`config.mk`:
```
export PLATFORM = asap7
export DESIGN_NAME = sram_access_arbiter
export DESIGN_NICKNAME = d
export VERILOG_FILES = /design/src/rtl/sram_pkg.sv /design/src/rtl/sram_rr_arbiter.sv /design/src/rtl/sram_access_arbiter.sv
export SDC_FILE = /design/constraint.sdc
export NUM_CORES = 1
export LEC_CHECK = 0
export ABC_AREA = 1
export CORE_MARGIN = 3
export CORE_UTILIZATION = 30
export CORNER = BC
export CTS_BUF_LIST = BUFx16f_ASAP7_75t_R
export DETAILED_ROUTE_END_ITERATION = 10
export DONT_BUFFER_PORTS = 1
export HOLD_SLACK_MARGIN = 6.0
export PLACE_DENSITY = 0.52
export SLEW_MARGIN = 20
export SYNTH_ARGS = -nofsm -noshare
export SYNTH_HDL_FRONTEND = slang
export SYNTH_SLANG_ARGS = --single-unit
```
`constraint.sdc`:
```
# times in ps, capacitances in fF
create_clock -name Clock -period 200 [get_ports Clock]
set_input_delay 50 -clock Clock [delete_from_list [all_inputs] [get_ports Clock]]
set_output_delay 50 -clock Clock [all_outputs]
set_load 1 [all_outputs]
```
`src/rtl/sram_pkg.sv`:
```
// Shared definitions for the SRAM access arbiter.
//   - sram_state_e : access sequencer states
//   - owner_e      : which requester owns the current access
//   - acc_req_t    : one latched access (address, direction, lanes, data)
//   - block_cs_l() : 64 KB block select decode, one-hot active low
package sram_pkg;

  localparam int SRAM_WORD_AW  = 17;
  localparam int SRAM_BLOCK_AW = 15;

  typedef enum logic [2:0] {
    ST_IDLE,
    ST_SETUP,
    ST_ACCESS,
    ST_DONE,
    ST_CPU_HOLD
  } sram_state_e;

  typedef enum logic {
    OWNER_CPU = 1'b0,
    OWNER_DMA = 1'b1
  } owner_e;

  typedef struct packed {
    logic [SRAM_WORD_AW-1:0] addr;
    logic                    rw;     // 1 = read
    logic [1:0]              be;     // [1] upper, [0] lower, active high
    logic [15:0]             wdata;
  } acc_req_t;

  function automatic logic [3:0] block_cs_l(input logic [1:0] blk);
    return ~(4'b0001 << blk);
  endfunction

endpackage

```
`src/rtl/sram_rr_arbiter.sv`:
```
// Two-way round-robin grant between CPU and DMA.
//   i_cpu_req, i_dma_req : request levels
//   i_last_grant         : owner of the previous grant
//   o_grant              : one-hot grant, [0] = CPU, [1] = DMA (0 when idle)
// Purely combinational; the sequencer only samples it in IDLE.
module sram_rr_arbiter
  import sram_pkg::*;
(
  input  logic       i_cpu_req,
  input  logic       i_dma_req,
  input  owner_e     i_last_grant,
  output logic [1:0] o_grant
);

  always_comb begin
    o_grant = 2'b00;
    if (i_cpu_req && i_dma_req)
      o_grant = (i_last_grant == OWNER_DMA) ? 2'b01 : 2'b10;
    else if (i_cpu_req)
      o_grant = 2'b01;
    else if (i_dma_req)
      o_grant = 2'b10;
  end

endmodule

```
`src/rtl/sram_access_arbiter.sv`:
```
// Sequences all accesses to the 128 K-word SRAM and shares it between the
// 68k CPU (DTACK handshake) and a DMA/video port (one-cycle ack).
//   CPU side : CpuReq_H, CpuRW, CpuUDS_L/CpuLDS_L, CpuAddress, CpuDataIn,
//              CpuDataOut, CpuDtack_L
//   DMA side : DmaReq_H, DmaRW, DmaByteEn, DmaAddress, DmaDataIn,
//              DmaDataOut, DmaAck_H
//   SRAM     : SramAddress, SramBlockCS_L, SramOE_L, SramWE_L, SramUB_L,
//              SramLB_L, SramDataOut, SramDataOutEn_H, SramDataIn
// Every output is a flop loaded with the value for the state being entered,
// so nothing combinational reaches the SRAM pins.
module sram_access_arbiter
  import sram_pkg::*;
#(
  parameter int WAIT_STATES = 1
) (
  input  logic                     Clock,
  input  logic                     Reset_L,
  input  logic                     CpuReq_H,
  input  logic                     CpuRW,
  input  logic                     CpuUDS_L,
  input  logic                     CpuLDS_L,
  input  logic [SRAM_WORD_AW-1:0]  CpuAddress,
  input  logic [15:0]              CpuDataIn,
  output logic [15:0]              CpuDataOut,
  output logic                     CpuDtack_L,
  input  logic                     DmaReq_H,
  input  logic                     DmaRW,
  input  logic [1:0]               DmaByteEn,
  input  logic [SRAM_WORD_AW-1:0]  DmaAddress,
  input  logic [15:0]              DmaDataIn,
  output logic [15:0]              DmaDataOut,
  output logic                     DmaAck_H,
  output logic [SRAM_BLOCK_AW-1:0] SramAddress,
  output logic [3:0]               SramBlockCS_L,
  output logic                     SramOE_L,
  output logic                     SramWE_L,
  output logic                     SramUB_L,
  output logic                     SramLB_L,
  output logic [15:0]              SramDataOut,
  output logic                     SramDataOutEn_H,
  input  logic [15:0]              SramDataIn
);

  localparam logic [2:0] LP_WLAST = 3'(WAIT_STATES);

  sram_state_e r_state;
  owner_e      r_owner;
  owner_e      r_last_grant;
  logic        r_rw;
  logic        r_abort;
  logic [2:0]  r_wcnt;
  logic [1:0]  w_grant;
  acc_req_t    w_win;

  sram_rr_arbiter u_arb (
    .i_cpu_req    (CpuReq_H),
    .i_dma_req    (DmaReq_H),
    .i_last_grant (r_last_grant),
    .o_grant      (w_grant)
  );

  // Winner's request, only meaningful while a grant is present.
  always_comb begin
    w_win = '{addr: CpuAddress, rw: CpuRW, be: {~CpuUDS_L, ~CpuLDS_L}, wdata: CpuDataIn};
    if (w_grant[1])
      w_win = '{addr: DmaAddress, rw: DmaRW, be: DmaByteEn, wdata: DmaDataIn};
  end

  // The SRAM pin registers (address, CS, lanes, write data) double as the
  // access register; only the direction is kept separately.
  always_ff @(posedge Clock or negedge Reset_L) begin
    if (!Reset_L) begin
      r_state         <= ST_IDLE;
      r_owner         <= OWNER_CPU;
      r_last_grant    <= OWNER_DMA;
      r_rw            <= 1'b1;
      r_abort         <= 1'b0;
      r_wcnt          <= '0;
      CpuDataOut      <= '0;
      CpuDtack_L      <= 1'b1;
      DmaDataOut      <= '0;
      DmaAck_H        <= 1'b0;
      SramAddress     <= '0;
      SramBlockCS_L   <= 4'hF;
      SramOE_L        <= 1'b1;
      SramWE_L        <= 1'b1;
      SramUB_L        <= 1'b1;
      SramLB_L        <= 1'b1;
      SramDataOut     <= '0;
      SramDataOutEn_H <= 1'b0;
    end else begin
      DmaAck_H <= 1'b0;
      // A CPU that ends its bus cycle mid-access loses its DTACK, but the
      // SRAM cycle itself always runs to completion.
      if (r_owner == OWNER_CPU && !CpuReq_H &&
          (r_state == ST_SETUP || r_state == ST_ACCESS))
        r_abort <= 1'b1;

      case (r_state)
        ST_IDLE: begin
          if (|w_grant) begin
            r_owner         <= w_grant[1] ? OWNER_DMA : OWNER_CPU;
            r_last_grant    <= w_grant[1] ? OWNER_DMA : OWNER_CPU;
            r_rw            <= w_win.rw;
            r_abort         <= 1'b0;
            SramAddress     <= w_win.addr[SRAM_BLOCK_AW-1:0];
            SramBlockCS_L   <= block_cs_l(w_win.addr[SRAM_WORD_AW-1:SRAM_BLOCK_AW]);
            SramUB_L        <= ~w_win.be[1];
            SramLB_L        <= ~w_win.be[0];
            SramOE_L        <= ~w_win.rw;
            SramDataOutEn_H <= ~w_win.rw;
            SramDataOut     <= w_win.wdata;
            r_state         <= ST_SETUP;
          end
        end
        ST_SETUP: begin
          r_wcnt   <= '0;
          SramWE_L <= r_rw;
          r_state  <= ST_ACCESS;
        end
        ST_ACCESS: begin
          if (r_wcnt == LP_WLAST) begin
            // Raise WE one cycle before CS goes away; read data is sampled
            // here so it is already valid during DONE.
            SramWE_L <= 1'b1;
            if (r_rw) begin
              if (r_owner == OWNER_DMA) DmaDataOut <= SramDataIn;
              else                      CpuDataOut <= SramDataIn;
            end
            DmaAck_H <= (r_owner == OWNER_DMA);
            r_state  <= ST_DONE;
          end else begin
            r_wcnt <= r_wcnt + 3'd1;
          end
        end
        ST_DONE: begin
          SramBlockCS_L   <= 4'hF;
          SramOE_L        <= 1'b1;
          SramUB_L        <= 1'b1;
          SramLB_L        <= 1'b1;
          SramDataOutEn_H <= 1'b0;
          if (r_owner == OWNER_CPU && !r_abort && CpuReq_H) begin
            CpuDtack_L <= 1'b0;
            r_state    <= ST_CPU_HOLD;
          end else begin
            r_state <= ST_IDLE;
          end
        end
        ST_CPU_HOLD: begin
          if (!CpuReq_H) begin
            CpuDtack_L <= 1'b1;
            r_state    <= ST_IDLE;
          end
        end
        default: r_state <= ST_IDLE;
      endcase
    end
  end

endmodule

```
; Yosys cells after proc, flatten, opt, wreduce, memory -nomap -nowiden
; Cells that the tools add are included.
[word_totals]
ff_bits = 84
inputBits = 92
out_inout_bits = 74
wordCells = 90
[op_classes]
add_sub_neg = 1
eq_ne = 10
shifts = 1
muxes = 32
n_bitwise = 7
n_reduce_logical = 21
[op_table]
columns = op, count
row1 = 2-to-1 mux 36 bit, 1
row2 = 2-to-1 mux 3 bit, 5
row3 = one-hot mux 3 bit (5 select lines), 1
row4 = 2-to-1 mux 1 bit, 12
row5 = one-hot mux 1 bit (2 select lines), 6
row6 = 2-to-1 mux 2 bit, 4
row7 = "inequality test 2 bit, second input constant", 4
row8 = one-hot mux 4 bit (2 select lines), 1
row9 = AND reduction 2 bit, 4
row10 = AND reduction 4 bit, 2
row11 = "equality test 3 x 1 -> 1 bit, second input constant", 2
row12 = "equality test 3 x 2 -> 1 bit, second input constant", 2
row13 = inverter 1 bit, 6
row14 = one-hot mux 3 bit (2 select lines), 1
row15 = AND reduction 3 bit, 2
row16 = nonzero test 2 bit, 3
row17 = logical AND 1 bit, 5
row18 = 2-to-1 mux 4 bit, 1
row19 = inverter 4 bit, 1
row20 = "left shift 1 x 2 -> 4 bit, first input constant", 1
row21 = "adder 3 x 1 -> 3 bit, second input constant", 1
row22 = "equality test 3 bit, second input constant", 1
row23 = zero test 3 bit, 1
row24 = zero test 1 bit, 2
row25 = 3 further kinds, 3

; Logic depth before layout (Yosys ltp)
; Gate-level depths: netlist of the first run.
[logic_depth]
depth_word = 8
depth_mapped = 8
mapped_depth_nobuf = 7

; Modules after synthesis
; Synthesis of the first run repeated with hierarchy kept, for this count alone.
[unflattened]
hier_cells = 489
area_unflattened_um2 = 68.234
[by_module_without_submodules]
columns = module, n_inst, cells_each, area_per_inst_um2, seq_area_each_um2
row1 = sram_access_arbiter, 1, 484, 67.826, 31.843
row2 = sram_rr_arbiter, 1, 5, 0.408, 0.000

; Worst setup path after synthesis of the first run
; No wires, ideal clock.
[synth_timing]
path_type = register to register
from = register r_state[2]
to = register DmaDataOut[10]
setup_ps = 15.0
arrival_ps = 173.6
t_required_ps = 185.0
slack_ps = 11.4
path_stages_with_launch = 7
path_buffers = 1
period_less_slack_ps = 188.6
cell_sequence = DFFASRHQNx1 NAND3x2 NOR2x2 NAND2x2 BUFx12f OAI21x1 NAND2x2
[synth_via]
elab_chain_len = 2
[synth_lines]
columns = element, line
row1 = start: declaration, sram_access_arbiter.sv:46  ; sram_state_e r_state;
row2 = start signal: assignment, sram_access_arbiter.sv:73  ; r_state <= ST_IDLE;
row3 = start signal: assignment, sram_access_arbiter.sv:113  ; r_state <= ST_SETUP;
row4 = start signal: assignment, sram_access_arbiter.sv:119  ; r_state <= ST_ACCESS;
row5 = equality test 3 x 2 -> 1 bit, sram_access_arbiter.sv:99  ; case (r_state)
row6 = AND reduction 4 bit (no line), -
row7 = end signal: assignment, sram_access_arbiter.sv:127  ; if (r_owner == OWNER_DMA) DmaDataOut <= SramDataIn;
row8 = end: declaration, sram_access_arbiter.sv:31  ; output logic [15:0] DmaDataOut,
; Every way passes these cells.
; A chain may end at the register's enable or synchronous reset.

; Worst setup path in the final report of the first run
; Same ends and word-level chain as after synthesis.

==> results.json, run 1 <==
{
  "initial_core_util_pct": 30.95,
  "synth.area.top_cells": "DFFASRHQNx1 (46%), NAND2x1 (11%), OAI21x1 (9.4%)",
  "final_util_pct": 35.22,
  "power_switching_uw": 1431,
  "htreeDepth": 3,
  "hold_start": "SramDataIn[14]",
  "r2r_start": "r_state[2]",
  "dieWidth_um": 21.25,
  "slew_headroom_pct": 63.32,
  "yosysTopAreaCell": "DFFASRHQNx1",
  "cp-start-kind": "flip-flop",
  "viasPerCell": 6.243,
  "core_um2": 225.3,
  "finalPower_uw": 3441,
  "overflow": 0,
  "netlist_instances": 480,
  "p_per_area_nw_per_um2": 43350,
  "gp_congestion": 0.5146,
  "finalCriticalPeriod_ps": 193.5,
  "grt_pass1_wl_um": 2637,
  "firstDrtPassIters": 3,
  "crit_start": "r_state[2]",
  "tightest_slew_ps": 117.4,
  "drv_cap": 0,
  "ys_types": 27,
  "seq_area_um2": 31.84,
  "synth-async-reset-ratio_pct": 100.0,
  "rows": 55,
  "port_buffers": 0,
  "power.share.clock_pct": 20.2,
  "min_path_cells": 2,
  "multiInputGateArea_um2": 30.59,
  "dieArea_um2": 451.4,
  "timing.final.crit_share_pct": 96.77,
  "setup_viol": 0,
  "leakagePower_uw": 0.03731,
  "peakVddDrop_uv": 8346,
  "whs_endpoint": "CpuDataOut[14]",
  "wl_m3_um": 661,
  "hold_class": "input port to flip-flop",
  "grt_pass1_vias": 4083,
  "worstSetupPathType": "flip-flop to flip-flop",
  "fill_cells": 1053,
  "synth_warnings": 1,
  "m2_length_um": 622,
  "root_buffer": "BUFx16f",
  "place.detailed.hpwl_um": 1489,
  "path_max_fanout": 15,
  "wl_m4_um": 405,
  "grt_max_degree": 74,
  "grt.total_usage_pct": 4.793,
  "rr_endpoint": "DmaDataOut[10]",
  "arrival_ps": 215,
  "finalWorstSetupSlack_ps": 6.467,
  "layout_common_cells": "INVx1 (89), DFFASRHQNx1 (84), TIEHIx1 (84), NAND2x1 (84), OAI21x1 (56)",
  "cts_tree": "done",
  "layout_commonest_cell": "INVx1",
  "synth.ff_latch_count": 84,
  "synth_top_area_share_pct": 45.66,
  "synth_seq_area_share_pct": 45.66,
  "postRouteAntennaNets": 0,
  "dp_slack_ps": 12.34,
  "rsz0062_at_grt": "false",
  "ios": 166,
  "hold_violations": 0,
  "drt_wl_total_um": 1794,
  "fmax_mhz": 5167,
  "die_h_um": 21.25,
  "worstSetupEndpointType": "flip-flop",
  "route.detailed.drc": 0,
  "drt-initial-drc-count": 92,
  "tns_ps": 0,
  "r2r_slack_ps": 6,
  "p_int_uw": 2009,
  "syn_area_um2": 69.74,
  "outcome": "complete, no violations",
  "timing.hold.ws_ps": 10.98,
  "cts_sinks": 84,
  "synth_ff_type": "DFFASRHQNx1",
  "n_antenna_cell": 0,
  "swShare_pct": 41.60,
  "clk_latency_ps": 39,
  "synth_area_per_cell_um2": 0.1453,
  "syn_to_final_growth_pct": 13.82,
  "finalNetCount": 668,
  "drv_slew": 0,
  "p_seq_share_pct": 38.0,
  "cts_buffers": 9,
  "required_ps": 222,
  "routedWlPerCell_um": 2.596,
  "drive_gt1_share_pct": 12.39,
  "vias": 4314,
  "clk_path_buf_depth": 2,
  "reg2reg_depth": 7,
  "skew_ps": 3.612,
  "path_clk_slew_ps": 10,
  "power_frac_comb_pct": 41.9
}
==> synthesized netlist by cell type (all sizes together), types with 2 or more instances <==
library cell  instances
NAND2                98
INV                  91
DFFASRHQN            84
OAI21                56
AO21                 32
NOR2                 28
AOI21                27
BUF                  23
NAND3                20
AND3                  5
AOI22                 4
AND2                  2
AND4                  2
OR4                   2
XNOR2                 2
==> layout make-up <==
cell class	count	area share (%)
inverters	91	5.107
multi-input cells	281	38.54
tie cells	84	4.629
well taps	110	4.041
clock inverters	7	0.5694
repair buffers	25	3.361
flip-flops and latches	84	40.12
clock buffers	9	3.637
==> worst max-delay path, stage by stage (launching register included) <==
cell and delay (ps):
DFFASRHQNx1 56, BUFx3 23, NAND3x2 14, NOR2x2 16
NAND2x2 13, BUFx6f 18, OAI21x1 14, NAND2x2 12
==> timing repair <==
item / in CTS / in global routing
hold endpoints to repair: 73 / 0
setup buffers: 0 / 0
hold buffers: 2 / 0
==> sequential cells by signal, indices dropped and copies added, names as in the netlist, 3 cells and up <==
signal,cells
CpuDataOut,16
DmaDataOut,16
SramAddress,15
SramBlockCS_L,4
SramDataOut,16
r_state,3
r_wcnt,3
==> per-stage QoR <==
| step | std cells | instance area, um2 |
|---|---|---|
| after floorplan | 563 | 73.37 |
| after global placement | 673 | 75.79 |
| after detailed placement | 673 | 75.79 |
| after CTS | 691 | 79.37 |
| after global routing | 691 | 79.37 |
| final | 691 | 79.37 |
==> power by group through the flow <==
stage | Combinational, uW | Clock [uW] | Sequential (uW)
final | 1440 | 693 | 1310
after detailed placement | 1470 | 0 | 1320
after CTS | 1480 | 703 | 1310
after global routing | 1540 | 726 | 1330
after global placement | 1450 | 0 | 1320
after floorplan | 1310 | 0 | 1300
==> worst max path at each step <==
stage / end / cells after the start
2_1_floorplan: DmaDataOut[10] / 6
3_3_place_gp: CpuDataOut[1] / 7
3_5_place_dp: CpuDataOut[4] / 7
4_1_cts: CpuDataOut[4] / 7
5_1_grt: DmaDataOut[10] / 7
6_report: DmaDataOut[10] / 7
==> metal layers <==
| layer | GRT usage, % | vias up | share of wire (%) |
|---|---|---|---|
| M1 | - | 1592 | - |
| M2 | 9.396 | 2360 | 35 |
| M3 | 7.190 | 304 | 37 |
| M4 | 5.545 | 58 | 23 |
| M5 | 2.040 | 0 | 5.9 |
| M6 | 0 | 0 | 0 |
| M7 | 0 | - | 0 |
==> logic make-up (layout without fill, tap and decap cells) <==
group	count (synthesis)	in the layout	share of synthesized area, %
compound gates	119	119	18.73
xor+xnor	2	2	0.4600
buf+inv	114	132	10.41
flops	84	84	45.66
other cells	1	84	0.06272
simple gates	160	160	24.67
Power figures use the tool's default switching activity.
==> inputs of run 2 (changes only) <==
--- a/config.mk
+++ b/config.mk
@@ -13,6 +13,7 @@
 export DETAILED_ROUTE_END_ITERATION = 10
 export DONT_BUFFER_PORTS = 1
 export HOLD_SLACK_MARGIN = 6.0
+export MAX_ROUTING_LAYER = M5
 export PLACE_DENSITY = 0.52
 export SLEW_MARGIN = 20
 export SYNTH_ARGS = -nofsm -noshare
==> run 2 against run 1 <==
Against the previous run:
- design area is essentially flat
- clock-buffer cell count did not move
- non-clock buffer count unchanged
- utilization barely moved
- largest power group unchanged
==> results.json, run 2 (synthesis results as in run 1) <==
{
  "r2r_slack_ps": 11,
  "cts_buffers": 9,
  "timing.hold.ws_ps": 11.12,
  "finalPower_uw": 3450,
  "outcome": "complete, no violations",
  "finalCriticalPeriod_ps": 189.0,
  "drv_slew": 0,
  "wl_m3_um": 646,
  "ios": 166,
  "fmax_mhz": 5292,
  "n_antenna_cell": 0,
  "hold_class": "input port to flip-flop",
  "finalNetCount": 668,
  "top_layer": "M5",
  "placed_area_um2": 75.79,
  "slew_headroom_pct": 63.67,
  "core_um2": 225.3,
  "place.detailed.hpwl_um": 1482,
  "tightest_slew_ps": 116.3,
  "dp_cells": 673,
  "root_buffer": "BUFx16f",
  "drive_gt1_share_pct": 12.74,
  "grt.total_usage_pct": 6.191,
  "viasPerCell": 6.230,
  "grt_max_degree": 74,
  "setup_viol": 0,
  "rsz0062_at_grt": "false",
  "routedWlPerCell_um": 2.586,
  "vias": 4305,
  "stdcell_count": 691,
  "drv_cap": 0,
  "worstSetupEndpointType": "flip-flop",
  "fill_cells": 1060,
  "cp-start-kind": "flip-flop",
  "cts_setup_buffers": 0,
  "worstSetupPathType": "flip-flop to flip-flop",
  "die_h_um": 21.25,
  "clk_latency_ps": 38,
  "wl_m4_um": 356,
  "rows": 55,
  "syn_to_final_growth_pct": 13.90,
  "gp_congestion": 0.5504,
  "tns_ps": 0,
  "grt_pass1_vias": 4144,
  "m2_length_um": 673,
  "overflow": 0,
  "drt-initial-drc-count": 105,
  "path_max_fanout": 10,
  "p_per_area_nw_per_um2": 43440,
  "port_buffers": 0,
  "cts_sinks": 84,
  "layout_common_cells": "INVx1 (87), DFFASRHQNx1 (84), TIEHIx1 (84), NAND2x1 (84), OAI21x1 (56)",
  "clk_path_buf_depth": 2,
  "postRouteAntennaNets": 0,
  "fin_area_um2": 79.43,
  "peakVddDrop_uv": 9682,
  "dieWidth_um": 21.25,
  "arrival_ps": 212,
  "leakagePower_uw": 0.03737,
  "timing.final.crit_share_pct": 94.48,
  "htreeDepth": 3,
  "hold_violations": 0,
  "firstDrtPassIters": 4,
  "grt_pass1_wl_um": 2628,
  "dieArea_um2": 451.4,
  "layout_commonest_cell": "INVx1",
  "route.detailed.drc": 0,
  "cts_tree": "done",
  "required_ps": 223,
  "reg.largest.list": "CpuDataOut: 16 flops, DmaDataOut: 16 flops, SramDataOut: 16 flops",
  "skew_ps": 2.829,
  "drt_wl_total_um": 1787,
  "initial_core_util_pct": 30.95,
  "path_clk_slew_ps": 10
}
==> run 2: cell types whose count changed in the layout (fill, tap and decap cells not counted) <==
cell	before	now
INVx1	89	87
INVx2	5	6
INVx4	0	1
==> run 2: layer usage <==
layer / vias to the layer above / global-route usage [%]
M5: 0 / 1.953
M6: 0 / -
M1: 1592 / -
M7: - / -
M4: 75 / 4.950
M3: 289 / 7.171
M2: 2349 / 9.848
==> run 2: stage by stage <==
step	setup WS (ps)	utilization, %
6_report	11.04	35.25
3_5_place_dp	12.03	33.63
5_1_grt	3.474	35.25
4_1_cts	9.234	35.25
2_1_floorplan	11.43	-
3_3_place_gp	16.01	33.63
==> run 2: what timing repair did <==
action,CTS,global route
endpoints found under the hold margin,73,0
hold buffers,2,0
setup endpoints to repair,0,0
==> run 2: layout make-up <==
class / count / area, um2 / share of cell area (%)
tie cells: 84 / 3.674 / 4.626
multi-input cells: 281 / 30.59 / 38.51
clock buffers: 9 / 2.887 / 3.634
flip-flops and latches: 84 / 31.84 / 40.09
inverters: 91 / 4.053 / 5.103
repair buffers: 25 / 2.668 / 3.359
well taps: 110 / 3.208 / 4.038
clock inverters: 7 / 0.5103 / 0.6424
==> run 2: power breakdown <==
group	switching, uW	internal [uW]	total, uW
Combinational	934	508	1440
Sequential	227	1080	1310
Clock	278	424	702
==> run 2: path summary, 6_finish.rpt <==
check                          startpoint         endpoint  depth (start not counted)
hold / removal              SramDataIn[5]    CpuDataOut[5]                          2
max in group asynchronous         Reset_L  SramAddress[11]                          1
hold reg to reg            SramDataOut[1]   SramDataOut[1]                          1
setup reg to reg               r_state[2]    CpuDataOut[4]                          7
setup / recovery               r_state[2]    CpuDataOut[4]                          7
min in group asynchronous         Reset_L   CpuDataOut[15]                          1
==> run 2: worst max-delay path, cell delays in order, from the launching register on <==
cell and delay (ps):
DFFASRHQNx1 56, BUFx3 23, NAND3x2 14, NOR2x2 16
NAND2x2 14, BUFx3 25, NOR2x1 13, AOI21x1 11
==> inputs of run 3 (changes only) <==
==> constraint.sdc (replaced) <==
# times in ps, capacitances in fF
create_clock -name Clock -period 195 [get_ports Clock]
set_input_delay 39 -clock Clock [delete_from_list [all_inputs] [get_ports Clock]]
set_output_delay 39 -clock Clock [all_outputs]
set_load 1 [all_outputs]
==> run 3 against run 2 <==
Against the previous run:
- worst setup slack lost 0.21 ps
- sequential power is essentially flat
- clock power grew 7.5%
- die area is the same
- largest power group unchanged
- global-route usage is essentially flat
- clock skew grew 0.64 ps
- fmax grew 2.6%
- highest routed layer unchanged
- register-to-register slack is essentially flat
- critical endpoint is now SramAddress[14]
- design area grew 3.2%
- clock-buffer cell count is the same
==> results.json, run 3 (synthesis results as in run 1) <==
{
  "multiInputGateArea_um2": 30.59,
  "p_seq_share_pct": 36.8,
  "vias": 4440,
  "route.detailed.drc": 0,
  "grt_max_degree": 85,
  "finalCriticalPeriod_ps": 184.2,
  "core_um2": 225.3,
  "swShare_pct": 41.91,
  "worstSetupEndpointType": "flip-flop",
  "leakagePower_uw": 0.03922,
  "cp-start-kind": "flip-flop",
  "layout_commonest_cell": "INVx1",
  "tns_ps": 0,
  "routedWlPerCell_um": 2.490,
  "drt-initial-drc-count": 50,
  "clk_latency_ps": 39,
  "rsz0062_at_grt": "false",
  "reg.largest.list": "CpuDataOut: 16 flops, DmaDataOut: 16 flops, SramDataOut: 16 flops",
  "seq_area_um2": 31.84,
  "cts_tree": "done",
  "worstSetupPathType": "flip-flop to flip-flop",
  "fmax_mhz": 5430,
  "grt.total_usage_pct": 6.196,
  "power_frac_comb_pct": 42.3,
  "finalWorstSetupSlack_ps": 10.83,
  "initial_core_util_pct": 30.95,
  "die_h_um": 21.25,
  "n_antenna_cell": 0,
  "setup_viol": 0,
  "overflow": 0,
  "reg2reg_depth": 7,
  "outcome": "complete, no violations",
  "p_per_area_nw_per_um2": 43990,
  "dieArea_um2": 451.4,
  "finalNetCount": 695,
  "root_buffer": "BUFx16f",
  "dp_slack_ps": 7.498,
  "slew_headroom_pct": 58.02,
  "dieWidth_um": 21.25,
  "path_max_fanout": 19,
  "drt_wl_total_um": 1788,
  "arrival_ps": 208,
  "cts_buffers": 9,
  "place.detailed.hpwl_um": 1485,
  "peakVddDrop_uv": 12850,
  "cts_sinks": 84,
  "grt_pass1_vias": 4150,
  "layout_common_cells": "INVx1 (87), DFFASRHQNx1 (84), TIEHIx1 (84), NAND2x1 (84), OAI21x1 (56)",
  "drive_gt1_share_pct": 16.61,
  "viasPerCell": 6.184,
  "postRouteAntennaNets": 0,
  "drv_slew": 0,
  "grt_pass1_wl_um": 2639,
  "timing.final.crit_share_pct": 94.45,
  "power_switching_uw": 1512,
  "drv_cap": 0,
  "tightest_slew_ps": 134.3,
  "hold_violations": 0,
  "fill_cells": 1065,
  "skew_ps": 3.470,
  "clk_path_buf_depth": 2,
  "power.share.clock_pct": 20.9,
  "firstDrtPassIters": 4,
  "syn_to_final_growth_pct": 17.60,
  "gp_congestion": 0.5500,
  "p_int_uw": 2096,
  "path_clk_slew_ps": 10,
  "ios": 166,
  "hold_class": "input port to async pin",
  "port_buffers": 0,
  "rows": 55,
  "required_ps": 219,
  "htreeDepth": 3,
  "final_util_pct": 36.40
}
run 3: cell count changes in the layout (fill, tap and decap cells not counted), moves of 2 or more:
| cell | before | now |
|---|---|---|
| BUFx2 | 1 | 23 |
| BUFx3 | 16 | 22 |
| INVx2 | 6 | 4 |
| INVx3 | 3 | 1 |
run 3: through the flow:
stage	std cells	total power (uW)	cell area [um2]	hold slack (ps)
floorplan	563	2676	73.37	13.21
global placement	676	2839	75.99	29.96
detailed placement	676	2860	75.99	29.98
CTS	716	3658	81.84	8.759
global route	718	3773	82.01	7.736
finish	718	3608	82.01	8.101
run 3: area by class of cell:
cell class	count	share of cell area [%]
Multi-Input combinational cell	281	37.30
Clock buffer	9	3.520
Timing Repair Buffer	52	5.671
Tap cell	110	3.911
Sequential cell	84	38.83
Inverter	91	4.942
Tie cell	84	4.480
Clock inverter	7	1.351
run 3: path summary, 6_finish.rpt:
| path | end | from | slack [ps] |
|---|---|---|---|
| setup / recovery | SramAddress[14] | r_state[1] | 11 |
| min in group Clock | SramDataOut[15] | CpuDataIn[15] | 13 |
| setup reg to reg | SramAddress[14] | r_state[1] | 11 |
| max in group asynchronous | r_last_grant | Reset_L | 112 |
| hold / removal | DmaAck_H | Reset_L | 8 |
| hold reg to reg | SramDataOut[4] | SramDataOut[4] | 38 |
run 3: routing by layer:
| layer | global-route usage, % | wire, um | vias to the layer above |
|---|---|---|---|
| M6 | - | 0 | 0 |
| M4 | 4.959 | 349 | 66 |
| M5 | 1.485 | 85 | 0 |
| M3 | 7.527 | 682 | 277 |
| M1 | - | - | 1645 |
| M2 | 9.853 | 670 | 2452 |
| M7 | - | 0 | - |
run 3: repair_timing:
item,CTS,global route
setup endpoints to repair,0,5
setup buffers,0,2
endpoints found under the hold margin,120,0
hold buffers,24,0
run 3: worst max-delay path, cell delays in order, from the launching register on:
cell and delay (ps):
DFFASRHQNx1 53, INVx3 17, NOR2x2 16, NAND2x2 13, BUFx3 27, AOI21x1 12, AOI22x1 12, BUFx2 15
run 3: power groups by stage:
| stage | combinational, uW | sequential [uW] | clock [uW] |
|---|---|---|---|
| final | 1530 | 1330 | 755 |
| after global routing | 1630 | 1350 | 791 |
| after CTS | 1550 | 1340 | 769 |
| after detailed placement | 1510 | 1350 | 0 |
| after global placement | 1490 | 1350 | 0 |
| after floorplan | 1350 | 1330 | 0 |
